--- src/rtl/stopwatch_pkg.sv ---
// stopwatch_pkg: shared state encoding, digit width, digit moduli and the digit increment helper
package stopwatch_pkg;
    localparam int DIGIT_W   = 4;
    localparam int MOD_UNITS = 10;
    localparam int MOD_TENS  = 6;

    typedef enum logic [1:0] {IDLE, RUN, PAUSE, DONE} state_t;

    // Value a mod-m digit takes after an edge with enable e; wraps m-1 -> 0
    function automatic logic [DIGIT_W-1:0] next_digit(input logic [DIGIT_W-1:0] d, input int m, input logic e);
        return !e ? d : (d == DIGIT_W'(m - 1)) ? '0 : d + DIGIT_W'(1);
    endfunction
endpackage

--- src/rtl/stopwatch_up_if.sv ---
// stopwatch_up_if: control strobes in, BCD display digits and status flags out
interface stopwatch_up_if;
    import stopwatch_pkg::*;
    logic               tick;
    logic               start_stop;
    logic               lap;
    logic [DIGIT_W-1:0] sec_ones;
    logic [DIGIT_W-1:0] sec_tens;
    logic [DIGIT_W-1:0] min_ones;
    logic [DIGIT_W-1:0] min_tens;
    logic               running;
    logic               lapped;
    logic               at_max;
    logic               wrapped;

    modport master (
        output tick, start_stop, lap,
        input  sec_ones, sec_tens, min_ones, min_tens, running, lapped, at_max, wrapped
    );
    modport slave (
        input  tick, start_stop, lap,
        output sec_ones, sec_tens, min_ones, min_tens, running, lapped, at_max, wrapped
    );
endinterface

--- src/rtl/stopwatch_up_counter.sv ---
// counter_up_mod: one mod-MOD up-counting BCD digit with carry-out for the ripple chain
module counter_up_mod
    import stopwatch_pkg::*;
#(
    parameter int MOD = MOD_UNITS
) (
    input  logic               clk,
    input  logic               clear,
    input  logic               en,
    output logic [DIGIT_W-1:0] count,
    output logic               tc
);
    assign tc = en && count == DIGIT_W'(MOD - 1);

    // Digit register: wraps MOD-1 -> 0 when enabled
    always_ff @(posedge clk) begin
        if (clear) count <= '0;
        else       count <= next_digit(count, MOD, en);
    end
endmodule

--- src/rtl/stopwatch_up.sv ---
// stopwatch_up: MM:SS up-counting stopwatch with run/pause/done FSM and lap display freeze
module stopwatch_up
    import stopwatch_pkg::*;
#(
    parameter bit STOP_AT_MAX = 1'b1
) (
    input  logic           clk,
    input  logic           clear,
    stopwatch_up_if.slave  sw
);
    state_t               state;
    logic [DIGIT_W-1:0]   so, st, mo, mt;
    logic                 c0, c1, c2, c3;
    logic                 en, at_max_i, go_done, lapped_n;
    logic                 running_q, lapped_q, wrapped_q;
    logic [4*DIGIT_W-1:0] disp, count_n;

    assign at_max_i = so == 4'd9 && st == 4'd5 && mo == 4'd9 && mt == 4'd5;
    assign go_done  = STOP_AT_MAX && state == RUN && sw.tick && at_max_i;
    assign en       = sw.tick && state == RUN && !go_done;

    counter_up_mod #(.MOD(MOD_UNITS)) u_so (.clk(clk), .clear(clear), .en(en), .count(so), .tc(c0));
    counter_up_mod #(.MOD(MOD_TENS))  u_st (.clk(clk), .clear(clear), .en(c0), .count(st), .tc(c1));
    counter_up_mod #(.MOD(MOD_UNITS)) u_mo (.clk(clk), .clear(clear), .en(c1), .count(mo), .tc(c2));
    counter_up_mod #(.MOD(MOD_TENS))  u_mt (.clk(clk), .clear(clear), .en(c2), .count(mt), .tc(c3));

    // The count as it will be after this edge, so the display and lap capture show that edge's increment
    assign count_n = {next_digit(mt, MOD_TENS, c2), next_digit(mo, MOD_UNITS, c1),
                      next_digit(st, MOD_TENS, c0), next_digit(so, MOD_UNITS, en)};

    // Lap toggles only in RUN/PAUSE; entering DONE or leaving those states drops the freeze
    always_comb begin
        lapped_n = ((state == RUN || state == PAUSE) && !go_done) ? lapped_q ^ sw.lap : 1'b0;
    end

    // Control FSM with registered status flags and the display/lap snapshot register
    always_ff @(posedge clk) begin
        if (clear) begin
            state     <= IDLE;
            running_q <= 1'b0;
            lapped_q  <= 1'b0;
            wrapped_q <= 1'b0;
            disp      <= '0;
        end else begin
            lapped_q  <= lapped_n;
            wrapped_q <= c3;
            disp      <= (lapped_q && lapped_n) ? disp : count_n;
            case (state)
                IDLE: if (sw.start_stop) begin
                    state     <= RUN;
                    running_q <= 1'b1;
                end
                RUN: if (go_done) begin
                    state     <= DONE;
                    running_q <= 1'b0;
                end else if (sw.start_stop) begin
                    state     <= PAUSE;
                    running_q <= 1'b0;
                end
                PAUSE: if (sw.start_stop) begin
                    state     <= RUN;
                    running_q <= 1'b1;
                end
                default: state <= DONE;
            endcase
        end
    end

    assign {sw.min_tens, sw.min_ones, sw.sec_tens, sw.sec_ones} = disp;
    assign sw.running = running_q;
    assign sw.lapped  = lapped_q;
    assign sw.wrapped = wrapped_q;
    assign sw.at_max  = at_max_i;
endmodule

--- src/flat_wrapper.sv ---
// flat-port wrapper written by rule: the top's interface ports become plain ports
module stopwatch_up_flat import stopwatch_pkg::*;
#(
    parameter bit STOP_AT_MAX = 1'b1
)
  (clk, clear, sw_tick, sw_start_stop, sw_lap, sw_sec_ones, sw_sec_tens, sw_min_ones, sw_min_tens, sw_running, sw_lapped, sw_at_max, sw_wrapped);
  stopwatch_up_if sw_i ();
  input  logic clk;
  input  logic clear;
  input wire logic [$bits(sw_i.tick)-1:0] sw_tick;
  input wire logic [$bits(sw_i.start_stop)-1:0] sw_start_stop;
  input wire logic [$bits(sw_i.lap)-1:0] sw_lap;
  output wire logic [$bits(sw_i.sec_ones)-1:0] sw_sec_ones;
  output wire logic [$bits(sw_i.sec_tens)-1:0] sw_sec_tens;
  output wire logic [$bits(sw_i.min_ones)-1:0] sw_min_ones;
  output wire logic [$bits(sw_i.min_tens)-1:0] sw_min_tens;
  output wire logic [$bits(sw_i.running)-1:0] sw_running;
  output wire logic [$bits(sw_i.lapped)-1:0] sw_lapped;
  output wire logic [$bits(sw_i.at_max)-1:0] sw_at_max;
  output wire logic [$bits(sw_i.wrapped)-1:0] sw_wrapped;
  assign sw_i.tick = sw_tick;
  assign sw_i.start_stop = sw_start_stop;
  assign sw_i.lap = sw_lap;
  assign sw_sec_ones = sw_i.sec_ones;
  assign sw_sec_tens = sw_i.sec_tens;
  assign sw_min_ones = sw_i.min_ones;
  assign sw_min_tens = sw_i.min_tens;
  assign sw_running = sw_i.running;
  assign sw_lapped = sw_i.lapped;
  assign sw_at_max = sw_i.at_max;
  assign sw_wrapped = sw_i.wrapped;
  stopwatch_up #(.STOP_AT_MAX(STOP_AT_MAX)) u_core (.clk(clk), .clear(clear), .sw(sw_i));
endmodule
--- config.mk ---
export PLATFORM = ihp-sg13g2
export DESIGN_NAME = stopwatch_up_flat
export DESIGN_NICKNAME = d
export VERILOG_FILES = /design/src/rtl/stopwatch_pkg.sv /design/src/rtl/stopwatch_up_if.sv /design/src/rtl/stopwatch_up_counter.sv /design/src/rtl/stopwatch_up.sv /design/src/flat_wrapper.sv
export SDC_FILE = /design/constraint.sdc
export NUM_CORES = 1
export LEC_CHECK = 0
export BUFFER_PORTS_ARGS = -buffer_cell sg13g2_buf_2
export CAP_MARGIN = 20
export CORE_UTILIZATION = 35
export DETAILED_ROUTE_END_ITERATION = 10
export PLACE_DENSITY = 0.51
export SLEW_MARGIN = 20
export SYNTH_ARGS = -nofsm -noshare
export SYNTH_HDL_FRONTEND = slang
export SYNTH_SLANG_ARGS = --single-unit
--- constraint.sdc ---
create_clock -name clk -period 2.1 [get_ports clk]
set_input_delay 0.63 -clock clk [delete_from_list [all_inputs] [get_ports clk]]
set_output_delay 0.63 -clock clk [all_outputs]
set_load 0.02 [all_outputs]
# After elaboration in Yosys (flattened, before gate mapping)
# Index checks and enable logic that the tools add are counted.
[op_classes] n_addsub=4 eq_ne=8 muxes=17 bitwise=1 reduce_logical=19
[ops] cell="4-bit two-way mux" n=8
[ops] cell="4-bit by 1-bit adder with 4-bit output, second input constant" n=4
[ops] cell="1-bit logical AND" n=12
[ops] cell="4-bit by 3-bit equality test with 1-bit output, second input constant" n=2
[ops] cell="4-bit equality test, second input constant" n=2
[ops] cell="2-bit two-way mux" n=3
[ops] cell="1-bit two-way mux" n=4
[ops] cell="2-bit one-hot mux with 2 select lines" n=1
[ops] cell="3-bit by 2-bit inequality test with 1-bit output, second input constant" n=1
[ops] cell="3-bit AND reduction" n=1
[ops] cell="2-bit by 1-bit equality test with 1-bit output, second input constant" n=1
[ops] cell="2-bit equality test, second input constant" n=1
[ops] cell="2-bit logical NOT" n=1
[ops] cell="2-bit by 1-bit inequality test with 1-bit output, second input constant" n=1
[ops] cell="1-bit one-hot mux with 2 select lines" n=1
[ops] cell="2-bit AND reduction" n=1
[ops] cell="2-bit nonzero test" n=1
[ops] cell="2-bit OR reduction" n=1
[ops] cell="1-bit logical NOT" n=1
[ops] cell="1-bit logical OR" n=1
[ops] cell="1-bit XOR" n=1
[word_totals] ff_bits=37 inputBits=5 out_inout_bits=20 elab_cells=58

# Depth between registers and ports, before layout
# Gate-level depths: netlist (run 1).
[logic_depth] depth_word=11 mapped_depth=8 depth_no_buf=7

# Cells and area by module
# From an unflattened synthesis (run 1), not the netlist that was laid out.
[unflattened] cells_unflattened=243 area_unflattened_um2=3984.4
[by_module_without_submodules] mod="stopwatch_up" instances=1 cells_each=155 area_each_um2=2489.3 seq_area_each_um2=1028.8
[by_module_without_submodules] mod="counter_up_mod (u_core.u_mo ...)" instances=2 cells_each=23 area_each_um2=386.5 seq_area_each_um2=196.0
[by_module_without_submodules] mod="counter_up_mod (u_core.u_mt ...)" instances=2 cells_each=21 area_each_um2=361.1 seq_area_each_um2=196.0

# Worst setup path after synthesis (run 1)
# No wires, ideal clock.
[synth_path] path_kind="input-to-reg" startpoint="input sw_tick" endpoint="register u_core.disp[15]" t_arrival_ps=1572 required_ps=1978 slack_ps=405 stages=6 path_cell_list="nand3b_1 -> nor4_2 -> nand4_1 -> or2_1 -> xor2_1 -> a21oi_2"
[synth_between] elab_chain_len=8 word_cells_on_any_way=11
[synth_lines] item="start: declaration" line="flat_wrapper.sv:10" text="input wire logic [$bits(sw_i.tick)-1:0] sw_tick;"
[synth_lines] item="1-bit logical AND *" line="stopwatch_up.sv:19, stopwatch_up.sv:20"
[synth_lines] item="1-bit logical AND" line="stopwatch_up.sv:19" text="assign go_done = STOP_AT_MAX && state == RUN && sw.tick && at_max_i;"
[synth_lines] item="1-bit logical NOT" line="stopwatch_up.sv:20, stopwatch_up.sv:33"
[synth_lines] item="1-bit logical AND" line="stopwatch_up.sv:20" text="assign en = sw.tick && state == RUN && !go_done;"
[synth_lines] item="1-bit logical AND (3 in a row)" line="stopwatch_up_counter.sv:13" text="assign tc = en && count == DIGIT_W'(MOD - 1);"
[synth_lines] item="4-bit two-way mux" line="stopwatch_pkg.sv:11" text="return !e ? d : (d == DIGIT_W'(m - 1)) ? '0 : d + DIGIT_W'(1);"
[synth_lines] item="end signal: assignment" line="stopwatch_up.sv:47" text="disp <= (lapped_q && lapped_n) ? disp : count_n;"
[synth_lines] item="end: declaration" line="stopwatch_up.sv:16" text="logic [4*DIGIT_W-1:0] disp, count_n;"
# Every way passes the cells marked *; elsewhere a longest branch is shown, timed or not.
# A chain may end at the register's enable or synchronous reset.

# Final worst setup path (run 1)
[layout_path] startpoint="register u_core.u_mo.count[2]" endpoint="output sw_at_max"
[layout_between] elab_chain_len=3
[layout_lines] item="start: declaration" line="stopwatch_up_counter.sv:10" text="output logic [DIGIT_W-1:0] count,"
[layout_lines] item="start signal: assignment" line="stopwatch_up_counter.sv:18" text="else count <= next_digit(count, MOD, en);"
[layout_lines] item="4-bit equality test" line="stopwatch_up.sv:18" text="assign at_max_i = so == 4'd9 && st == 4'd5 && mo == 4'd9 && mt == 4'd5;"
[layout_lines] item="1-bit logical AND (2 in a row)" line="stopwatch_up.sv:18"
[layout_lines] item="end: declaration" line="flat_wrapper.sv:19" text="output wire logic [$bits(sw_i.at_max)-1:0] sw_at_max;"
# No other way between the ends.

==> run metrics, run 1 <==
Port Buffers 23; XOR/XNOR Fraction of Synth Area under 10%; share of cells above drive strength 1 between 10 and 15%; slowest stage delay, CP 0.20 ns; crit path cell chain nand2b_1 -> nor4_1 -> nand3_1 -> inv_1 -> buf_2; worst hold path startpoint u_core.disp[9]; largest family of logic cells by synthesized area simple AND/OR/NAND/NOR gates; Leak 337 nW; R2R setup slack between 0.5 and 0.6 ns; Ant. Diodes 0; Slew HR approximately nine tenths; Crit path max-delay family simple AND/OR/NAND/NOR gates; Cell variety after synth 34; DRC 0; antenna violations before repair 0; post-synthesis compound-gate area fraction 10.4%; # setup viols final 0; Metal3 WL between 2 and 2.5 mm; row cnt 25; Post-synth top flop dfrbpq_1; Crit Path Max Fanout 5; drt initial violations between 100 and 150; CTS Buf Count 9; Core ar. about 9100 µm²; postcts setup bufs 0; CTS resizes 0; proportion of synthesized area in mux cells 4.96%; fmax around 560 MHz; drt wl/cell 19.7 µm; Simple-Gate Fraction of Synth Area about a quarter; status finished, final reports clean; crit share post-route 85.6%; Max VDD drop 1850 µV; min cycle time layout ~1.8 ns; synthesized flop and latch total 36; Via Count ~1,300; CP Class reg2out; register clock-pin slew on the reported worst setup and hold paths approximately 0.040 ns; crit path launch type flip-flop; DP HPWL slightly below 4 mm; Setup WS pre-CTS approximately 0.24 ns; Clk Latency, worst-skew pair 0.23 ns; fin nets roughly 270; IO Pins 25; CTS tree built; pin count of the biggest net entering global routing 9; depth of the CTS H-tree 3; DR vias/cell approximately 5.1; area grow syn2layout 18.3%; synthesized area per cell 17.4 µm²; TAP cells 0; max-fanout violation count 0; Placer Congestion around 0.45; TNS Setup 0 ns; reg2reg start u_core.u_mo.count[2]; Synth area leader dfrbpq_1; first-pass GRT wire length 8.45 mm; wl on Metal2 roughly 2.8 mm; Post-Route Skew 0.00533 ns; synth top area cells dfrbpq_1 (54%), mux2_1 (5.0%), o21ai_1 (4.7%); clk buf depth 2; most common cell in the netlist dfrbpq_1; GR Util All Layers 4.49%; Max stage delay cell, worst path dfrbpq_1; post-synth top area share 53.6%; Final Hold Viols 0; clk root buf buf_4; cts hold-fix bufs 0; first drt pass iteration count 4; Slew @ Worst Pin 0.290 ns; Worst Setup SP u_core.u_mo.count[2]; vias in the first global route roughly 1,400; clock sink count 36; Post-Layout Cell Count 262; Worst setup EP type output port; mapped cell area between 3000 and 4000 µm²; Cells after DPL roughly 250; synthesis warning total 1; total grt overflow 0; Die W about 130 µm; Final Max Slew Viols 0; Critical Path AT 1.17 ns; post-synthesis sequential area ratio between 50 and 60%; WL final 5.17 mm; chip height 132 µm; PwrDens approximately 340 nW/µm²; Synth Instances between 150 and 200; total die area 17,400 µm²; Hold Path Class reg2reg; CP Buf/Inv Count 2; commonest cells in the netlist dfrbpq_1 (36), o21ai_1 (17), nor2_1 (14); WL Metal4 slightly above 80 µm; worst setup slack after layout between 0.3 and 0.4 ns; Worst Path Required roughly 1.5 ns; maxcap violations 0; Final ANT Viol Nets 0; RSZ-0062 raised after global routing false; Initial Util between 30% and 40%
[routing by layer]
metal	GRT usage (%)	share of wire, %	vias to the layer above
Metal2	11.3	54	560
Metal5	0	0	-
Metal4	0	1.6	0
Metal1	-	-	774
Metal3	7.15	45	15
[worst paths after layout]
check	cells past startpoint	to
setup / recovery	5	sw_at_max
hold / removal	2	u_core.disp[9]
setup reg to reg	8	u_core.disp[15]
hold reg to reg	2	u_core.disp[9]
[tightest hold or removal path: stages (launching register included)]
cell      delay, ns
dfrbpq_1       0.18
nor2_1         0.06
nor3_1         0.04
[layout make-up]
cell class / instances / area, µm²
flip-flops and latches: 36 / 1760
clock buffers: 9 / 131
repair buffers: 33 / 281
tie cells: 37 / 269
fillers: 576 / 5220
inverters: 10 / 54.4
multi-input cells: 133 / 1380
clock inverters: 4 / 21.8
[layout by cell type (no fill, tap or decap), types with 4 or more instances in the layout]
cell	count
mux2_1	9
nor3_1	5
o21ai_1	17
buf_2	23
nand2b_1	13
and2_1	12
buf_1	10
nand3_1	5
buf_4	9
tiehi	36
nor2_1	14
dfrbpq_1	36
a21oi_1	12
xnor2_1	4
inv_1	14
nand2_1	6
nor2b_1	12
[registers in the layout, summed over array words and instances, names as in the netlist]
register           cells
u_core.state           2
u_core.sw.lapped       1
u_core.u_so.count      4
u_core.disp           16
u_core.u_mo.count      4
u_core.u_mt.count      4
u_core.sw.running      1
u_core.u_st.count      4
[metrics by stage]
stage | total power [mW] | hold WS [ns] | util (%) | instance area (µm²)
floorplan | 0.990 | 0.313 | - | 3550
CTS | 1.34 | 0.323 | 42.7 | 3900
global route | 1.38 | 0.341 | 42.7 | 3900
global placement | 1.01 | 0.306 | 41.1 | 3740
detailed placement | 1.01 | 0.310 | 41.1 | 3740
finish | 1.32 | 0.318 | 42.7 | 3900
[logic make-up (layout without fill, tap and decap cells)]
kind of cell	count (synthesis)	count (layout)
compound gates	35	35
xor+xnor	6	6
buf+inv	18	56
flops	36	36
mux	9	9
other cells	2	37
simple gates	83	83
[power breakdown]
part / internal [mW] / switching (mW) / total, mW
Sequential: 0.938 / 0.00456 / 0.943
Combinational: 0.0173 / 0.0338 / 0.0511
Clock: 0.163 / 0.164 / 0.326
Total: 1.12 / 0.202 / 1.32
No activity file was read; power rests on OpenSTA's default activity.
==> inputs of run 2 (changes only) <==
Settings changed: GPL_TIMING_DRIVEN set to 0.
==> run 2 against run 1 <==
  * Clock power about the same
  * Core utilization up 0.42 points
  * Register-to-register slack lost 0.18 ns
  * Critical path type unchanged
  * Highest routed layer unchanged
==> run metrics, run 2 (synthesis gave the netlist of run 1 again) <==
slowest stage delay, CP 0.20 ns; R2R cell count 8; worst hold path startpoint u_core.disp[5]; Placer Congestion ~0.46; total die area ~17,000 µm²; CTS tree built; pin count of the biggest net entering global routing 9; Hold Path Class reg2reg; maxcap violations 0; area grow syn2layout 19.5%; TAP cells 0; PwrDens around 340 nW/µm²; first-pass GRT wire length between 8 and 9 mm; Core ar. approximately 9100 µm²; Clk Latency, worst-skew pair between 0.2 and 0.25 ns; cts hold-fix bufs 0; CP Buf/Inv Count 2; CP Class reg2out; clk buf depth 2; drt wl/cell approximately 22 µm; crit path cell chain nand2b_1 -> nor4_1 -> nand3_1 -> inv_1 -> buf_2; Via Count between 1,000 and 1,500; min cycle time layout roughly 1.9 ns; Crit path max-delay family simple AND/OR/NAND/NOR gates; DRC 0; Slew HR ~83%; Ant. Diodes 0; R2R setup slack approximately 0.34 ns; reg2reg start u_core.u_mo.count[2]; Slew @ Worst Pin ~0.43 ns; Worst Path Required 1.47 ns; commonest non-fill, non-tap cells in the layout dfrbpq_1 (36), tiehi (36), buf_2 (23); RSZ-0062 raised after global routing false; # setup viols final 0; Critical Path AT around 1.2 ns; crit path launch type flip-flop; Worst setup EP type output port; Leak ~330 nW; Max VDD drop between 2000 and 2500 µV; TNS Setup 0 ns; Largest register FFs 16; IO Pins 25; FF-to-FF End u_core.disp[6]; clk root buf buf_4; Final ANT Viol Nets 0; Cells after DPL 251; vias in the first global route about 1,400; Final Hold Viols 0; Largest Register u_core.disp; Post-Layout Cell Count about 260; Post-Route Skew between 0.003 and 0.004 ns; antenna violations before repair 0; register clock-pin slew on the reported worst setup and hold paths roughly 0.040 ns; WL final around 5.7 mm; postcts setup bufs 0; drt initial violations 75; DP HPWL between 4 and 5 mm; status finished, final reports clean; DR vias/cell roughly 5.3; max-fanout violation count 0; chip height between 100 and 150 µm; fmax about 540 MHz; GR Util All Layers just under 5%; Worst Hold End u_core.disp[5]; fin nets 267; Die W approximately 130 µm; Final Max Slew Viols 0; first drt pass iteration count 4; crit share post-route between 80% and 90%; Min Hold Slack between 0.3 and 0.4 ns; Port Buffers 22; Initial Util about 36%; share of cells above drive strength 1 between 10% and 20%; clock sink count 36; CTS resizes 0; row cnt 25; Crit Path Max Fanout 5; depth of the CTS H-tree 3; Hold Path Stages 2; Max stage delay cell, worst path dfrbpq_1; total grt overflow 0; CTS Buf Count 9
-- run 2: layout make-up --
class,instances,area [µm²]
sequential,36,1760
tie,37,269
inverter,10,54.4
clock inverter,4,21.8
multi-input combinational,133,1380
fill,582,5180
timing repair buffer,27,236
clock buffer,9,131
buffer,8,83.5
-- run 2: metrics by stage --
stage | setup slack [ns] | area, µm² | total power, mW | util (%)
2_1_floorplan | 0.405 | 3550 | 0.990 | -
3_3_place_gp | 0.0589 | 3750 | 1.01 | 41.1
3_5_place_dp | 0.0468 | 3780 | 1.01 | 41.5
4_1_cts | 0.188 | 3940 | 1.34 | 43.2
5_1_grt | 0.0779 | 3940 | 1.38 | 43.2
6_report | 0.231 | 3940 | 1.32 | 43.2
-- run 2: worst max-delay path by stage --
stage | from | end | slack (ns) | cells past startpoint
global placement | sw_tick | u_core.disp[15] | 0.06 | 7
global route | u_core.u_mo.count[2] | sw_at_max | 0.08 | 5
finish | u_core.u_mo.count[2] | sw_at_max | 0.23 | 5
floorplan | sw_tick | u_core.disp[15] | 0.41 | 6
detailed placement | sw_tick | u_core.disp[15] | 0.05 | 7
CTS | u_core.u_mo.count[2] | sw_at_max | 0.19 | 5
-- run 2: worst reg2reg max path: stages, from the launching register on --
cell and delay (ns):
dfrbpq_1 0.20, nand2b_1 0.16, nor4_1 0.20, nand3_1 0.17
a221oi_1 0.17, buf_2 0.19, buf_8 0.11, buf_1 0.23
mux2_1 0.22
-- run 2: metal layers --
layer / track usage (%) / wire (µm) / up-vias
Metal1: - / - / 780
Metal4: 0 / 75 / 0
Metal5: 0 / 0 / -
Metal2: 12.4 / 3060 / 596
Metal3: 7.70 / 2550 / 10
-- run 2: where the power goes --
group          internal (mW)  switching (mW)  total (mW)
registers              0.938         0.00474       0.943
clock network          0.162           0.163       0.326
logic                 0.0188          0.0357      0.0545
total                   1.12           0.204        1.32
==> inputs of run 3 (changes only) <==
--- a/config.mk
+++ b/config.mk
@@ -7,4 +7,6 @@
 export LEC_CHECK = 0
+export ABC_AREA = 1
 export BUFFER_PORTS_ARGS = -buffer_cell sg13g2_buf_2
 export CAP_MARGIN = 20
+export CORE_MARGIN = 18
 export CORE_UTILIZATION = 35
==> constraint.sdc (replaced) <==
create_clock -name clk -period 2.1 [get_ports clk]
set_input_delay 0.21 -clock clk [delete_from_list [all_inputs] [get_ports clk]]
set_output_delay 0.21 -clock clk [all_outputs]
set_load 0.02 [all_outputs]
==> run 3 against run 2 <==
  * Count of clock-buffer cells in the layout unchanged
  * Clock power decreased by 2%
  * Die area increased by 3.1%
  * Sequential cell count unchanged
  * Wire length increased by 3.1%
  * Global-route usage increased by 0.22 points
  * Worst setup slack improved by 0.30 ns
  * First-iteration DRC count increased by 2.7%
  * Non-clock buffer count increased by 1
  * Critical path depth increased by 8
  * Clock skew decreased by 0.00094 ns
  * Cell count increased by 14%
  * Highest routed layer unchanged
==> run metrics, run 3 <==
DRC 0; R2R cell count 13; Placer Congestion about 0.45; Max stage delay cell, worst path dfrbpq_1; first drt pass iteration count 4; Worst setup EP type flip-flop; area grow syn2layout 19.5%; register clock-pin slew on the reported worst setup and hold paths 0.04 ns; commonest non-fill, non-tap cells in the layout nor2_1 (38), dfrbpq_1 (36), tiehi (36); Largest Register u_core.disp; Post-Route Skew around 0.0028 ns; WL Metal4 slightly above 60 µm; Die W about 130 µm; R2R setup slack around 0.53 ns; maxcap violations 0; PwrDens roughly 330 nW/µm²; Via Count about 1,500; Min Hold Slack approximately 0.14 ns; Setup WS pre-CTS roughly 0.53 ns; Synth area leader dfrbpq_1; Worst Path Required 2.20 ns; max-fanout violation count 0; post-synth top area share between 50% and 60%; CTS tree built; commonest cells in the netlist nor2_1 (38), dfrbpq_1 (36), nand2_1 (28); synthesis warning total 1; fmax approximately 640 MHz; Max VDD drop between 2000 and 2500 µV; row cnt 25; worst setup slack after layout about 0.53 ns; postcts setup bufs 0; vias in the first global route roughly 1,600; CP Buf/Inv Count 4; clock sink count 36; clk root buf buf_4; synthesized flop and latch total 36; Port Buffers 22; Largest register FFs 16; CP Class reg2reg; total grt overflow 0; Final Max Slew Viols 0; fin nets just over 300; Overall Power ~1.3 mW; Clk Latency, worst-skew pair ~0.23 ns; Cells after DPL 288; WL final 5.86 mm; FF-to-FF End u_core.disp[6]; Slew @ Worst Pin 0.260 ns; synth top area cells dfrbpq_1 (52%), nor2_1 (8.2%), nand2_1 (6.0%); pin count of the biggest net entering global routing 9; Final ANT Viol Nets 0; post-synthesis sequential area ratio 52.5%; Post-synth top flop dfrbpq_1; crit path launch type flip-flop; drt wl/cell about 19 µm; min cycle time layout 1.57 ns; Metal3 WL between 2 and 3 mm; # setup viols final 0; antenna violations before repair 0; Critical Path AT between 1.5 and 2 ns; Leak about 330 nW; Hold Path Class in2reg; Initial Util a little over a third; Placed Area roughly 3900 µm²; Crit Path Max Fanout 8; GR Util All Layers approximately 5%; CTS Buf Count 9; Final Util a little over two fifths; commonest non-fill, non-tap cell in the layout nor2_1; Hold Path Stages 2; Slew HR between 80% and 90%; depth of the CTS H-tree 3; CP most frequent cell nand2_1; DR vias/cell slightly below 5; cts hold-fix bufs 0; synthesized area per cell about 15 µm²; Ant. Diodes 0; share of cells above drive strength 1 about a fifth; most common cell in the netlist nor2_1; mapped cell area between 3000 and 4000 µm²; wl on Metal2 approximately 3 mm; crit share post-route between 70% and 80%; TAP cells 0; Final Hold Viols 0; clk buf depth 2; fin area around 4000 µm²; first-pass GRT wire length 9.55 mm; Synth Instances 224; Core ar. roughly 9200 µm²; chip height between 100 and 150 µm; IO Pins 25; status finished, final reports clean; Crit path max-delay family simple AND/OR/NAND/NOR gates; reg2reg start u_core.u_so.count[1]; Post-Layout Cell Count 301; drt initial violations 77; slowest stage delay, CP 0.22 ns; Cell variety after synth 24; RSZ-0062 raised after global routing false; Worst Hold End u_core.state[0]; worst hold path startpoint sw_start_stop; total die area roughly 18,000 µm²; CTS resizes 0; TNS Setup 0 ns; DP HPWL around 4.6 mm; crit path cell chain inv_2 -> nand2_1 -> nor2_1 -> nand2_1 -> nor2_2 -> nand2_1 -> nand2_1 -> nor2b_1 -> inv_4 -> buf_8 -> buf_1 -> o21ai_1 -> a21oi_1
run 3: final cells by class:
cell class | instances | area [µm²]
Multi-Input combinational cell | 147 | 1300
Sequential cell | 36 | 1760
Tie cell | 37 | 269
Inverter | 32 | 201
Clock inverter | 4 | 21.8
Clock buffer | 9 | 131
Fill cell | 605 | 5190
Timing Repair Buffer | 29 | 250
Buffer | 7 | 85.3
run 3: per-layer routing:
metal	part of all wire [%]	vias up	global-route usage, %
Metal2	51	603	12.1
Metal1	-	852	-
Metal5	0	-	0
Metal3	48	6	8.73
Metal4	1.1	0	0
run 3: kinds of logic after synthesis:
kind of cell,after synthesis,share of synthesized area (%)
compound gates,41,11.2
xor+xnor,5,2.16
buf+inv,39,8.53
flops,36,52.5
other cells,2,0.432
simple gates,101,25.2
run 3: worst max path at each step:
stage | from | to | slack [ns] | cells after the start
6_report | u_core.u_so.count[1] | u_core.disp[6] | 0.53 | 13
5_1_grt | u_core.u_so.count[1] | u_core.disp[6] | 0.30 | 13
4_1_cts | u_core.u_so.count[2] | u_core.disp[6] | 0.50 | 13
3_3_place_gp | u_core.u_so.count[1] | u_core.disp[1] | 0.75 | 11
2_1_floorplan | u_core.state[0] | u_core.disp[11] | 0.98 | 10
3_5_place_dp | u_core.u_so.count[2] | u_core.disp[6] | 0.53 | 13
run 3: power breakdown:
| part | total (mW) | internal (mW) | switching (mW) |
|---|---|---|---|
| logic | 0.0631 | 0.0205 | 0.0425 |
| registers | 0.947 | 0.941 | 0.00562 |
| clock network | 0.320 | 0.162 | 0.158 |
| total | 1.33 | 1.12 | 0.206 |
run 3: worst register-to-register path: stages, from the launching register on:
cell	delay [ns]
dfrbpq_1	0.22
inv_2	0.04
nand2_1	0.06
nor2_1	0.14
nand2_1	0.09
nor2_2	0.10
nand2_1	0.10
nand2_1	0.06
nor2b_1	0.10
inv_4	0.06
buf_8	0.08
buf_1	0.21
o21ai_1	0.10
a21oi_1	0.08
